`src/rtl/rom_responder.sv`:
```
// rom_responder: ROM-side bus responder for a 4-bit multiplexed bus.
//
// The initiator's two-phase clock (clk1/clk2) is oversampled on sysclk.
// Every falling edge of clk2 ends one subcycle. Eight subcycles form a
// machine cycle:
//   A1 A2 A3 M1 M2 X1 X2 X3
// sync marks X3 and keeps the subcycle tracker aligned to the initiator.
// The address nibbles are captured in A1 and A2. Chip selection happens
// in A3. While selected, the addressed byte is driven back on the bus:
// the high nibble (OPR) in M1 and the low nibble (OPA) in M2.
//
// Ports
//   sysclk    in   system clock; all state changes on its rising edge
//   reset_n   in   synchronous, active-low reset
//   clk1      in   phase-1 enable (accepted for compatibility, unused)
//   clk2      in   phase-2 enable; its falling edge is the subcycle tick
//   sync      in   machine-cycle sync, high during X3
//   cm_rom    in   ROM command line, only meaningful in A3
//   data_in   in   [3:0] bus nibble from the initiator
//   data_out  out  [3:0] nibble driven onto the bus, 0 when not driving
//   data_oe   out  bus drive enable
//   rom_addr  out  [7:0] byte address to the ROM array
//   rom_data  in   [7:0] array read data, valid one sysclk after rom_addr
//   locked    out  subcycle tracker is aligned to sync
//   sync_err  out  one-sysclk pulse on a misplaced or missing sync
module rom_responder #(
  parameter logic [3:0] CHIP_ID = 4'h0
) (
  input  logic       sysclk,
  input  logic       reset_n,
  input  logic       clk1,
  input  logic       clk2,
  input  logic       sync,
  input  logic       cm_rom,
  input  logic [3:0] data_in,
  output logic [3:0] data_out,
  output logic       data_oe,
  output logic [7:0] rom_addr,
  input  logic [7:0] rom_data,
  output logic       locked,
  output logic       sync_err
);

  typedef enum logic [2:0] {
    A1 = 3'd0,
    A2 = 3'd1,
    A3 = 3'd2,
    M1 = 3'd3,
    M2 = 3'd4,
    X1 = 3'd5,
    X2 = 3'd6,
    X3 = 3'd7
  } subcycle_t;

  subcycle_t  counter_reg;
  logic       clk2_reg;
  logic       locked_reg;
  logic       selected_reg;
  logic       sync_err_reg;
  logic       data_oe_reg;
  logic [3:0] data_out_reg;
  logic [3:0] addr_lo_reg;
  logic [7:0] rom_addr_reg;    // [7:4] is the A2 nibble, [3:0] the A1 nibble
  logic       cap_pending_reg; // set for one sysclk after the A3 tick
  logic [7:0] word_reg;        // OPR/OPA byte for the current cycle

  logic       tick;
  logic       in_mem_phase;
  logic       drive_next;
  logic [7:0] word_next;
  logic       unused_inputs;

  // clk1 carries no information that clk2 does not already supply.
  assign unused_inputs = clk1;

  assign tick         = clk2_reg & ~clk2;
  assign in_mem_phase = (counter_reg == M1) || (counter_reg == M2);

  // A sync arriving on this tick restarts the cycle. That sync cuts off
  // the drive on the same edge instead of one sysclk later.
  assign drive_next = selected_reg & in_mem_phase & ~(tick & sync);

  // The byte is captured on the same edge that first drives it. Bypass
  // the capture register so M1 starts with the fresh byte.
  assign word_next = cap_pending_reg ? rom_data : word_reg;

  always_ff @(posedge sysclk) begin
    if (!reset_n) begin
      counter_reg     <= X3;
      clk2_reg        <= 1'b0;
      locked_reg      <= 1'b0;
      selected_reg    <= 1'b0;
      sync_err_reg    <= 1'b0;
      data_oe_reg     <= 1'b0;
      data_out_reg    <= 4'h0;
      addr_lo_reg     <= 4'h0;
      rom_addr_reg    <= 8'h00;
      cap_pending_reg <= 1'b0;
      word_reg        <= 8'h00;
    end else begin
      clk2_reg        <= clk2;
      sync_err_reg    <= 1'b0;
      cap_pending_reg <= 1'b0;
      if (cap_pending_reg) begin
        word_reg <= rom_data;
      end

      data_oe_reg <= drive_next;
      if (drive_next) begin
        data_out_reg <= (counter_reg == M1) ? word_next[7:4] : word_next[3:0];
      end else begin
        data_out_reg <= 4'h0;
      end

      if (tick) begin
        // Address capture follows the subcycle that is ending.
        if (counter_reg == A1) begin
          addr_lo_reg <= data_in;
        end
        if (counter_reg == A2) begin
          rom_addr_reg <= {data_in, addr_lo_reg};
        end

        if (sync) begin
          // A sync anywhere except the end of X3 means the tracker was
          // misaligned. Report the error only if lock was already held.
          counter_reg  <= A1;
          locked_reg   <= 1'b1;
          selected_reg <= 1'b0;
          if ((counter_reg != X3) && locked_reg) begin
            sync_err_reg <= 1'b1;
          end
        end else begin
          counter_reg <= subcycle_t'(counter_reg + 3'd1);
          if (counter_reg == A3) begin
            selected_reg    <= locked_reg & cm_rom & (data_in == CHIP_ID);
            cap_pending_reg <= 1'b1;
          end
          if (counter_reg == X3) begin
            // X3 ended without sync, so the tracker has lost alignment.
            locked_reg   <= 1'b0;
            selected_reg <= 1'b0;
            sync_err_reg <= locked_reg;
          end
        end
      end
    end
  end

  assign data_out = data_out_reg;
  assign data_oe  = data_oe_reg;
  assign rom_addr = rom_addr_reg;
  assign locked   = locked_reg;
  assign sync_err = sync_err_reg;

endmodule
```
`config.mk`:
```
export PLATFORM = ihp-sg13g2
export DESIGN_NAME = rom_responder
export DESIGN_NICKNAME = d
export VERILOG_FILES = /design/src/rtl/rom_responder.sv
export SDC_FILE = /design/constraint.sdc
export NUM_CORES = 1
export LEC_CHECK = 0
export BUFFER_PORTS_ARGS = -buffer_cell sg13g2_buf_1
export CAP_MARGIN = 10
export CORE_MARGIN = 22
export CORE_UTILIZATION = 54
export DETAILED_ROUTE_END_ITERATION = 8
export GPL_ROUTABILITY_DRIVEN = 1
export GPL_TIMING_DRIVEN = 0
export PLACE_DENSITY = 0.86
export REMOVE_ABC_BUFFERS = 1
export SLEW_MARGIN = 20
export SYNTH_ARGS = -nofsm -noshare
export SYNTH_HDL_FRONTEND = slang
export SYNTH_SLANG_ARGS = --single-unit
```
`constraint.sdc`:
```
create_clock -name sysclk -period 1.22 [get_ports sysclk]
set_input_delay 0.122 -clock sysclk [delete_from_list [all_inputs] [get_ports sysclk]]
set_output_delay 0.122 -clock sysclk [all_outputs]
set_load 0.005 [all_outputs]
```
* After elaboration in Yosys (flattened, before gate mapping)
Cells that the tools add are included.
** Cells by class
- $add $sub $neg :: 1
- Multipliers :: 0
- Divide/modulo/power cells :: 0
- Magnitude comparators :: 0
- Equality and inequality tests :: 6
- Shift-type cells :: 0
- Multiplexer cells :: 12
- Bitwise operators :: 10
- Reduce and logical (&&, ||, !) cells :: 13
** Operators with widths (count)
- AND reduction 2 bit :: 6
- 2-to-1 mux 1 bit :: 9
- 2-to-1 mux 8 bit :: 1
- bitwise AND 1 bit :: 6
- == test 3 x 2 -> 1 bit (second input constant) :: 2
- == test 3 bit (second input constant) :: 2
- zero test 4 bit :: 1
- 2-to-1 mux 4 bit :: 1
- NOT 1 bit :: 4
- adder 3 x 1 -> 3 bit (second input constant) :: 1
- == test 3 x 1 -> 1 bit (second input constant) :: 1
- zero test 3 bit :: 1
- 2-to-1 mux 3 bit :: 1
- != test 3 bit (second input constant) :: 1
- nonzero test 3 bit :: 1
- OR reduction 3 bit :: 1
- nonzero test 2 bit :: 1
- logical AND 1 bit :: 1
- logical OR 1 bit :: 1
** Storage, ports and cells
- Register bits :: 33
- Bits in latches :: 0
- Bits in writable memories :: 0
- ROM bits :: 0
- Input port bits :: 18
- Output and inout bits :: 15
- Word-level logic and storage cells :: 53
- Memories :: 0

* Depth between registers and ports, before layout
Gate-level depths: netlist (run 1).
- Word-level depth :: 6
- Mapped depth :: 5
- Depth with buffers taken out :: 4

* Worst setup path before layout (run 1)
No wires, ideal clock.
- Path kind :: register -> register
- Start :: register counter_reg[0]
- End :: register rom_addr_reg[6] (netlist: rom_addr[6])
- Library setup time :: 0.126 ns
- Arrival :: 0.812 ns
- Data required time :: 1.094 ns
- Setup slack :: 0.282 ns
- Stages on the path, launching flop included :: 6
- Buffers on the path :: 1
- Clock period less this slack :: 0.938 ns
- Cell sequence :: dfrbpq_1 -> inv_2 -> nor4_2 -> buf_8 -> nand2b_1 -> a21oi_1
** On the way
- Word-level cells in the longest chain between the ends :: 2
** Ends and longest elaborated chain
- from (decl) :: RTL line 55 : subcycle_t counter_reg;
- from (signal assigned) :: RTL line 134 : counter_reg <= subcycle_t'(counter_reg + 3'd1);
- == test 3 x 1 -> 1 bit :: RTL line 120 : if (counter_reg == A2) begin
- AND reduction 2 bit (no source line)
- to (signal assigned) :: RTL line 121 : rom_addr_reg <= {data_in, addr_lo_reg};
- to (decl) :: RTL line 63 : logic [7:0] rom_addr_reg;
No other way between the ends.
A chain may end at the register's enable or synchronous reset.

* Final worst setup path (run 1)
- Start :: register clk2_reg
- End :: register rom_addr_reg[7] (netlist: rom_addr[7])
** On the way
- Word-level cells in the longest chain between the ends :: 2
** Ends and longest elaborated chain
- from (decl) :: RTL line 56 : logic clk2_reg;
- from (signal assigned) :: RTL line 101 : clk2_reg <= clk2;
- bitwise AND 1 bit :: RTL line 76 : assign tick = clk2_reg & ~clk2;
- AND reduction 2 bit (no source line)
No other way between the ends.

==> results.yml, run 1 <==
status:
  status: "finished clean"
floorplan:
  initial_core_util: 0.566
  rows: 18
  dieArea_sq_um: 13200
  taps: 0
  chipHeight_um: 115
  coreArea_sq_um: 4800
  io_pins: 33
  die_x_um: 115
global_routing:
  grt_pass1_wl_um: 7930
  grt_overflow: 0
  antenna_found_initial: 0
  grt_pass1_vias: 1255
  grt_max_degree: 9
  grt_use_total: 0.0582
flow_run:
  drv_cap: 0
route:
  vias_per_cell: 5.28
  dr_wl_metal3_um: 1910
  firstDrtPassIters: 4
  drc_errors: 0
  routed_wl_um: 4960
  antenna_left: 0
  wl_per_cell_um: 22.1
  wl_metal2_um: 2970
  vias: 1183
  drtIter0Drc: 87
  dr_wl_metal4_um: 79
logic_synthesis:
  postSynthCellCount: 142
  netlist_area_sq_um: 2720
  synth_cell_types: 25
  yosys-top-cells-area: "dfrbpq_1, mux2_1, nand2_1"
  ys_ff_latch: 33
  synth_top_cell_area_share: 0.595
  syn_area_per_cell_sq_um: 19.1
  synth_common_cells: "dfrbpq_1, nand2_1, a21oi_1, and2_1, o21ai_1"
  yosysWarnings: 1
  post-synth-top-count-cell: "dfrbpq_1"
  synth.largest_area_cell: "dfrbpq_1"
  yosysSeqAreaShare: 0.595
  synthFlopType: "dfrbpq_1"
sta:
  skew_ns: 0.00516
  setup_slack_ns: 0.101
  tns_ns: 0
  drv_fanout: 0
  max_freq_mhz: 894
  min_period_ns: 1.12
  setup_viol: 0
  grt_setup_unrepaired: "false"
  period_share: 0.917
  finalMaxSlewViolations: 0
  hold_viol: 0
  relSlewSlack: 0.858
  whs_ns: 0.0703
  worstMarginPinSlew_ns: 0.357
setup_path:
  crit_type: "reg -> reg"
  critPathCaptureType: "flip-flop"
  worstPathArrival_ns: 1.21
  cp.required_ns: 1.31
  crit_path_start_kind: "flip-flop"
  crit_path_max_fanout: 8
layout:
  nets: 237
  final_cell_area_sq_um: 3330
  finish.utilization: 0.694
  finalNonFillerCells: 224
  drive_gt1_frac: 0.0714
  syn_to_final_growth_pct: 22.6
  diodes: 0
power:
  leakagePower_nw: 108
  power_mw: 2.09
  peakVddDrop_uv: 3730
  power.density_nw_per_um2: 628
place:
  port_buffers: 31
  gp_congestion: 0.484
  dpl_cell_area_sq_um: 3150
  dp.cells: 207
  dpl.hpwl_um: 3940
  dpl_worst_slack_ns: -0.0669
cts:
  clk_latency_ns: 0.21
  clockBufferDepth: 2
  cts_max_level: 3
  root_buffer: "buf_4"
  clk_pin_slew_ns: 0.04
  hold_buffers: 0
  cts_tree: "built"
  cts_buffers: 9
  cts.sinks: 33
hold_path:
  hold_path.class: "in -> reg"
[final cells by class]
class | count | area, sq um
Clock inverter | 7 | 38.1
Multi-Input combinational cell | 97 | 978
Fill cell | 226 | 1470
Sequential cell | 33 | 1620
Timing Repair Buffer | 42 | 310
Clock buffer | 9 | 131
Inverter | 3 | 18.1
Tie cell | 33 | 240
[layer usage]
layer   track usage  vias up  part of all wire
Metal4      0.00188        0             0.016
Metal1            -      636                 -
Metal2        0.172      530              0.60
Metal3       0.0727       17              0.39
Metal5            0        -                 0
[report_power, final]
group	internal [mW]	switching, mW
Combinational	0.0240	0.0514
Clock	0.287	0.263
Sequential	1.46	0.00679
[worst paths after layout]
| path | startpoint | end | slack (ns) | depth (start not counted) |
|---|---|---|---|---|
| setup / recovery | clk2_reg | rom_addr[7] | 0.10 | 7 |
| hold / removal | cm_rom | selected_reg | 0.07 | 3 |
| setup reg to reg | clk2_reg | rom_addr[7] | 0.10 | 7 |
| hold reg to reg | addr_lo_reg[0] | addr_lo_reg[0] | 0.30 | 2 |
[layout by cell type (no fill, tap or decap)]
master	netlist	routed
tiehi	1	33
nand4_1	1	1
buf_2	0	3
inv_1	2	9
inv_2	1	1
and3_1	1	1
nor3_1	3	3
buf_1	4	39
nand2b_2	1	1
nor4_1	2	2
nor2_1	8	8
nand3b_1	1	1
or4_1	1	1
xor2_1	2	2
dfrbpq_1	33	33
a21oi_1	11	11
and2_1	11	11
nand3_1	7	7
a22oi_1	4	4
nand2b_1	9	9
nor4_2	2	2
mux2_1	8	8
nand2_1	15	15
o21ai_1	10	10
buf_4	3	9
[worst max-delay path: stages (launching register included)]
cell      delay, ns
dfrbpq_1       0.20
nand2b_2       0.05
buf_2          0.12
nor4_2         0.17
buf_2          0.16
buf_2          0.13
nand2b_1       0.09
a21oi_1        0.07
[cells by family after synthesis]
kind of cell	synth area share
DFF	0.595
and+or+nand+nor	0.210
AOI/OAI and AO/OA	0.0861
buffers and inverters	0.0421
muxes	0.0534
xor gates and xnor gates	0.0107
other	0.00267
[timing repair]
action,4_1_cts,5_1_grt
pin swaps,0,1
endpoints found under the setup margin,2,5
cloned,0,0
setup buffers,0,1
resized for setup,1,2
Note: power is estimated with default switching activity, not from simulation.
==> inputs of run 2 (changes only) <==
Settings changed: CORE_UTILIZATION 54 to 55, CTS_BUF_LIST from default to sg13g2_buf_8, PLACE_DENSITY 0.86 to 0.87.
==> run 2 against run 1 <==
  * Die area shrank 1.1%
  * Total power grew 15%
  * Via count shrank 1.7%
  * Hold slack gained 0.051 ns
==> results.yml, run 2 (same netlist as run 1, synthesis figures left out) <==
cts:
  clockBufferDepth: 2
  cts_setup_buffers: 0
  clk_pin_slew_ns: 0.03
  cts_resized: 0
  cts.sinks: 33
  cts_max_level: 3
  clk_latency_ns: 0.17
  cts_tree: "built"
  root_buffer: "buf_8"
  hold_buffers: 0
  cts_buffers: 9
place:
  dpl_cell_area_sq_um: 3140
  gp_congestion: 0.472
  dpl_worst_slack_ns: 0.0759
  dpl.hpwl_um: 3730
  port_buffers: 31
sta:
  setup_viol: 0
  grt_setup_unrepaired: "false"
  relSlewSlack: 0.872
  drv_fanout: 0
  setup_slack_ns: 0.204
  tns_ns: 0
  worstMarginPinSlew_ns: 0.321
  finalMaxSlewViolations: 0
  period_share: 0.833
  max_freq_mhz: 985
  hold_viol: 0
  min_period_ns: 1.02
  skew_ns: 0.00183
floorplan:
  coreArea_sq_um: 4770
  initial_core_util: 0.570
  taps: 0
  die_x_um: 114
  rows: 18
  chipHeight_um: 114
  io_pins: 33
  dieArea_sq_um: 13100
route:
  drtIter0Drc: 64
  vias: 1163
  dr_wl_metal3_um: 1830
  antenna_left: 0
  firstDrtPassIters: 4
  dr_wl_metal4_um: 117
  vias_per_cell: 5.24
  drc_errors: 0
  wl_metal2_um: 2760
  routed_wl_um: 4710
  top_layer_used: "Metal4"
  wl_per_cell_um: 21.2
setup_path:
  crit_path_start_kind: "flip-flop"
  cp.required_ns: 1.26
  worstPathArrival_ns: 1.05
  critPathCaptureType: "flip-flop"
  crit_type: "reg -> reg"
  crit_path_max_fanout: 8
layout:
  nets: 235
  fillers: 213
  syn_to_final_growth_pct: 24.9
  final_cell_mix: "buf_1, dfrbpq_1, tiehi, nand2_1"
  final_cell_area_sq_um: 3390
  diodes: 0
  drive_gt1_frac: 0.0586
  final_common_cell: "buf_1"
power:
  peakVddDrop_uv: 3850
  power.density_nw_per_um2: 709
  leakagePower_nw: 105
  power_mw: 2.41
hold_path:
  hold_path.class: "in -> reg"
flow_run:
  drv_cap: 0
global_routing:
  grt_pass1_wl_um: 7570
  grt_max_degree: 9
  grt_overflow: 0
  grt_use_total: 0.0564
  grt_pass1_vias: 1207
  antenna_found_initial: 0
status:
  status: "finished clean"
## run 2: cell types whose count changed in the layout (fill, tap and decap cells not counted), sizes merged
cell  previous run  this run
buf             51        49
## run 2: metrics by stage
stage | utilization | hold slack, ns | cells
detailed placement | 0.659 | 0.286 | 206
CTS | 0.712 | 0.116 | 222
floorplan | - | 0.186 | 166
global route | 0.712 | 0.112 | 222
global placement | 0.645 | 0.279 | 197
finish | 0.712 | 0.122 | 222
## run 2: path summary, 6_finish.rpt
kind / slack (ns) / startpoint / to / cells past startpoint
worst max register to register: 0.20 / clk2_reg / addr_lo_reg[1] / 5
worst min register to register: 0.30 / addr_lo_reg[2] / rom_addr[2] / 2
worst min-delay path: 0.12 / cm_rom / selected_reg / 3
worst max-delay path: 0.20 / clk2_reg / addr_lo_reg[1] / 5
## run 2: layer usage
layer | vias to the layer above | track usage
Metal5 | - | 0
Metal4 | 0 | 0
Metal3 | 16 | 0.0727
Metal2 | 513 | 0.166
Metal1 | 634 | -
## run 2: cell type report
cell class	count	area (sq um)	area share
Inverter	3	18.1	0.00535
Clock buffer	9	212	0.0626
Tie cell	33	240	0.0706
Multi-Input combinational cell	97	978	0.288
Sequential cell	33	1620	0.476
Timing Repair Buffer	40	290	0.0856
Clock inverter	7	38.1	0.0112
## run 2: power breakdown
group          switching, mW  internal [mW]
Combinational         0.0499         0.0232
Clock                  0.306          0.557
Sequential           0.00665           1.46
## run 2: worst max-delay path, cell delays in order, from the launching register on
cell	delay, ns
dfrbpq_1	0.19
nand2b_2	0.05
buf_1	0.15
nor4_2	0.29
nand3_1	0.15
o21ai_1	0.06
==> inputs of run 3 (changes only) <==
Settings changed: ABC_AREA from default to 1.
Clock period 1.22 ns to 1.05 ns, I/O delays scaled along.
==> run 3 against run 2 <==
  * Core utilization grew 2.4 points
  * Sequential power rose by 16%
  * Total power up 17%
  * Sequential share of layout area fell by 1.2 points
  * Combinational power increased by 29%
  * Synthesized cell count is 13% higher
  * Sequential cell count is the same
  * Hold slack lost 0.030 ns
  * First-iteration DRC count is 48% higher
  * Largest cell class unchanged
  * Highest routed layer unchanged
  * Register-to-register slack worse by 0.14 ns
  * Largest power group unchanged
  * Via count rose by 8.1%
==> results.yml, run 3 <==
logic_synthesis:
  synthFlopType: "dfrbpq_1"
  synth_common_cells: "dfrbpq_1, nand2_1, a21oi_1, nor2_1, inv_1"
  netlist_area_sq_um: 2700
  yosysSeqAreaShare: 0.598
  postSynthCellCount: 160
  yosysWarnings: 1
  ys_ff_latch: 33
  post-synth-top-count-cell: "dfrbpq_1"
  synth_top_cell_area_share: 0.598
  yosys-top-cells-area: "dfrbpq_1, nand2_1, a21oi_1"
  syn_area_per_cell_sq_um: 16.9
  synth.largest_area_cell: "dfrbpq_1"
  synth_cell_types: 22
route:
  routed_wl_um: 4900
  wl_per_cell_um: 20.0
  drc_errors: 0
  vias: 1257
  firstDrtPassIters: 4
  antenna_left: 0
  drtIter0Drc: 95
  vias_per_cell: 5.13
layout:
  final_common_cell: "buf_1"
  multiInputGateArea_sq_um: 963
  nets: 258
  drive_gt1_frac: 0.0980
  finish.utilization: 0.736
  final_cell_mix: "buf_1, tiehi, dfrbpq_1, nand2_1, inv_1"
  syn_to_final_growth_pct: 28.9
  diodes: 0
  fillers: 209
  regArea_sq_um: 1620
global_routing:
  gr-usage-metal2: 0.153
  grt.busiest_layer: "Metal2"
  grt_use_total: 0.0529
  grt_pass1_vias: 1183
  grt_pass1_wl_um: 7210
  grt_max_degree: 9
  metal3_usage: 0.0701
  antenna_found_initial: 0
  grt_overflow: 0
  grtUsagemetal4: 0
place:
  dpl.hpwl_um: 3460
  port_buffers: 31
  gp_congestion: 0.480
cts:
  root_buffer: "buf_8"
  cts.sinks: 33
  cts_max_level: 3
  clk_pin_slew_ns: 0.03
  hold_buffers: 0
  cts_buffers: 9
  clk_latency_ns: 0.17
  cts_tree: "built"
  clockBufferDepth: 2
sta:
  min_period_ns: 0.988
  setup_viol: 0
  grt_setup_unrepaired: "true"
  hold_viol: 0
  period_share: 0.941
  relSlewSlack: 0.927
  worstMarginPinSlew_ns: 0.182
  drv_fanout: 0
  finalMaxSlewViolations: 0
  skew_ns: 0.00259
  max_freq_mhz: 1010
floorplan:
  initial_core_util: 0.571
  rows: 18
  coreArea_sq_um: 4740
  dieArea_sq_um: 13000
  io_pins: 33
  taps: 0
  die_x_um: 114
  chipHeight_um: 114
setup_path:
  crit_path_max_fanout: 8
  crit_path_start_kind: "flip-flop"
  crit_type: "reg -> reg"
  r2r_setup_slack_ns: 0.06
  worstPathArrival_ns: 1.03
  critPathCaptureType: "flip-flop"
  cp.required_ns: 1.09
power:
  power.density_nw_per_um2: 809
  leakagePower_nw: 98.8
  peakVddDrop_uv: 7240
  power_mw: 2.82
status:
  status: "finished clean"
flow_run:
  drv_cap: 0
hold_path:
  hold_path.class: "in -> reg"
run 3: cell count changes in the layout (fill, tap and decap cells not counted), moves of 7 or more:
cell     change
a21oi_1      +9
nand2_1     +11
nor2_1      +12
and2_1       -7
inv_1       +12
run 3: path summary, 6_finish.rpt:
path         depth (start not counted)            from        endpoint
max reg2reg                          7  counter_reg[1]     data_out[3]
min                                  3            clk2        clk2_reg
max                                  7  counter_reg[1]     data_out[3]
min reg2reg                          2  addr_lo_reg[1]  addr_lo_reg[1]
run 3: final cells by class:
class                      instances  area share
sequential                        33       0.465
multi-input combinational        107       0.276
timing repair buffer              42      0.0963
tie                               33      0.0687
clock buffer                       9      0.0609
inverter                          14      0.0219
clock inverter                     7      0.0109
run 3: kinds of logic (layout without fill, tap and decap cells):
group,after synthesis,after routing,share of synthesized area
buffers and inverters,19,72,0.0456
AND/OR/NAND/NOR,73,73,0.225
other,1,33,0.00268
AO/OA/AOI/OAI,30,30,0.102
multiplexers,4,4,0.0268
flip-flops,33,33,0.598
run 3: power breakdown:
part	switching, mW	internal, mW	total [mW]
logic	0.0603	0.0339	0.0942
clock network	0.363	0.648	1.01
registers	0.00842	1.71	1.71
run 3: stage by stage:
| stage | hold slack (ns) | cells | area (sq um) | setup TNS, ns | setup WS, ns |
|---|---|---|---|---|---|
| global placement | 0.255 | 218 | 3110 | -0.00537 | -0.00279 |
| floorplan | 0.184 | 187 | 2890 | 0 | 0.193 |
| finish | 0.0919 | 245 | 3490 | 0 | 0.0618 |
| CTS | 0.0820 | 241 | 3430 | 0 | 0.0384 |
| detailed placement | 0.257 | 225 | 3160 | -0.883 | -0.118 |
| global route | 0.110 | 245 | 3490 | -0.0308 | -0.0179 |
run 3: layer usage:
metal,part of all wire,wire length [um],up-vias
Metal5,0,0,-
Metal4,0.040,194,0
Metal3,0.38,1850,42
Metal2,0.58,2860,540
Metal1,-,-,675
run 3: repair_timing:
item                                    CTS  global route
setup buffers                             0             4
gates resized for setup                   4             4
pin swaps                                 0             3
endpoints found under the setup margin    5            14
run 3: critical path, stage by stage, from the launching register on:
cell,delay [ns]
dfrbpq_2,0.22
nand2_2,0.09
nor2_2,0.11
buf_8,0.11
a21oi_1,0.05
nor3_2,0.10
nand2_2,0.11
nor2_1,0.07
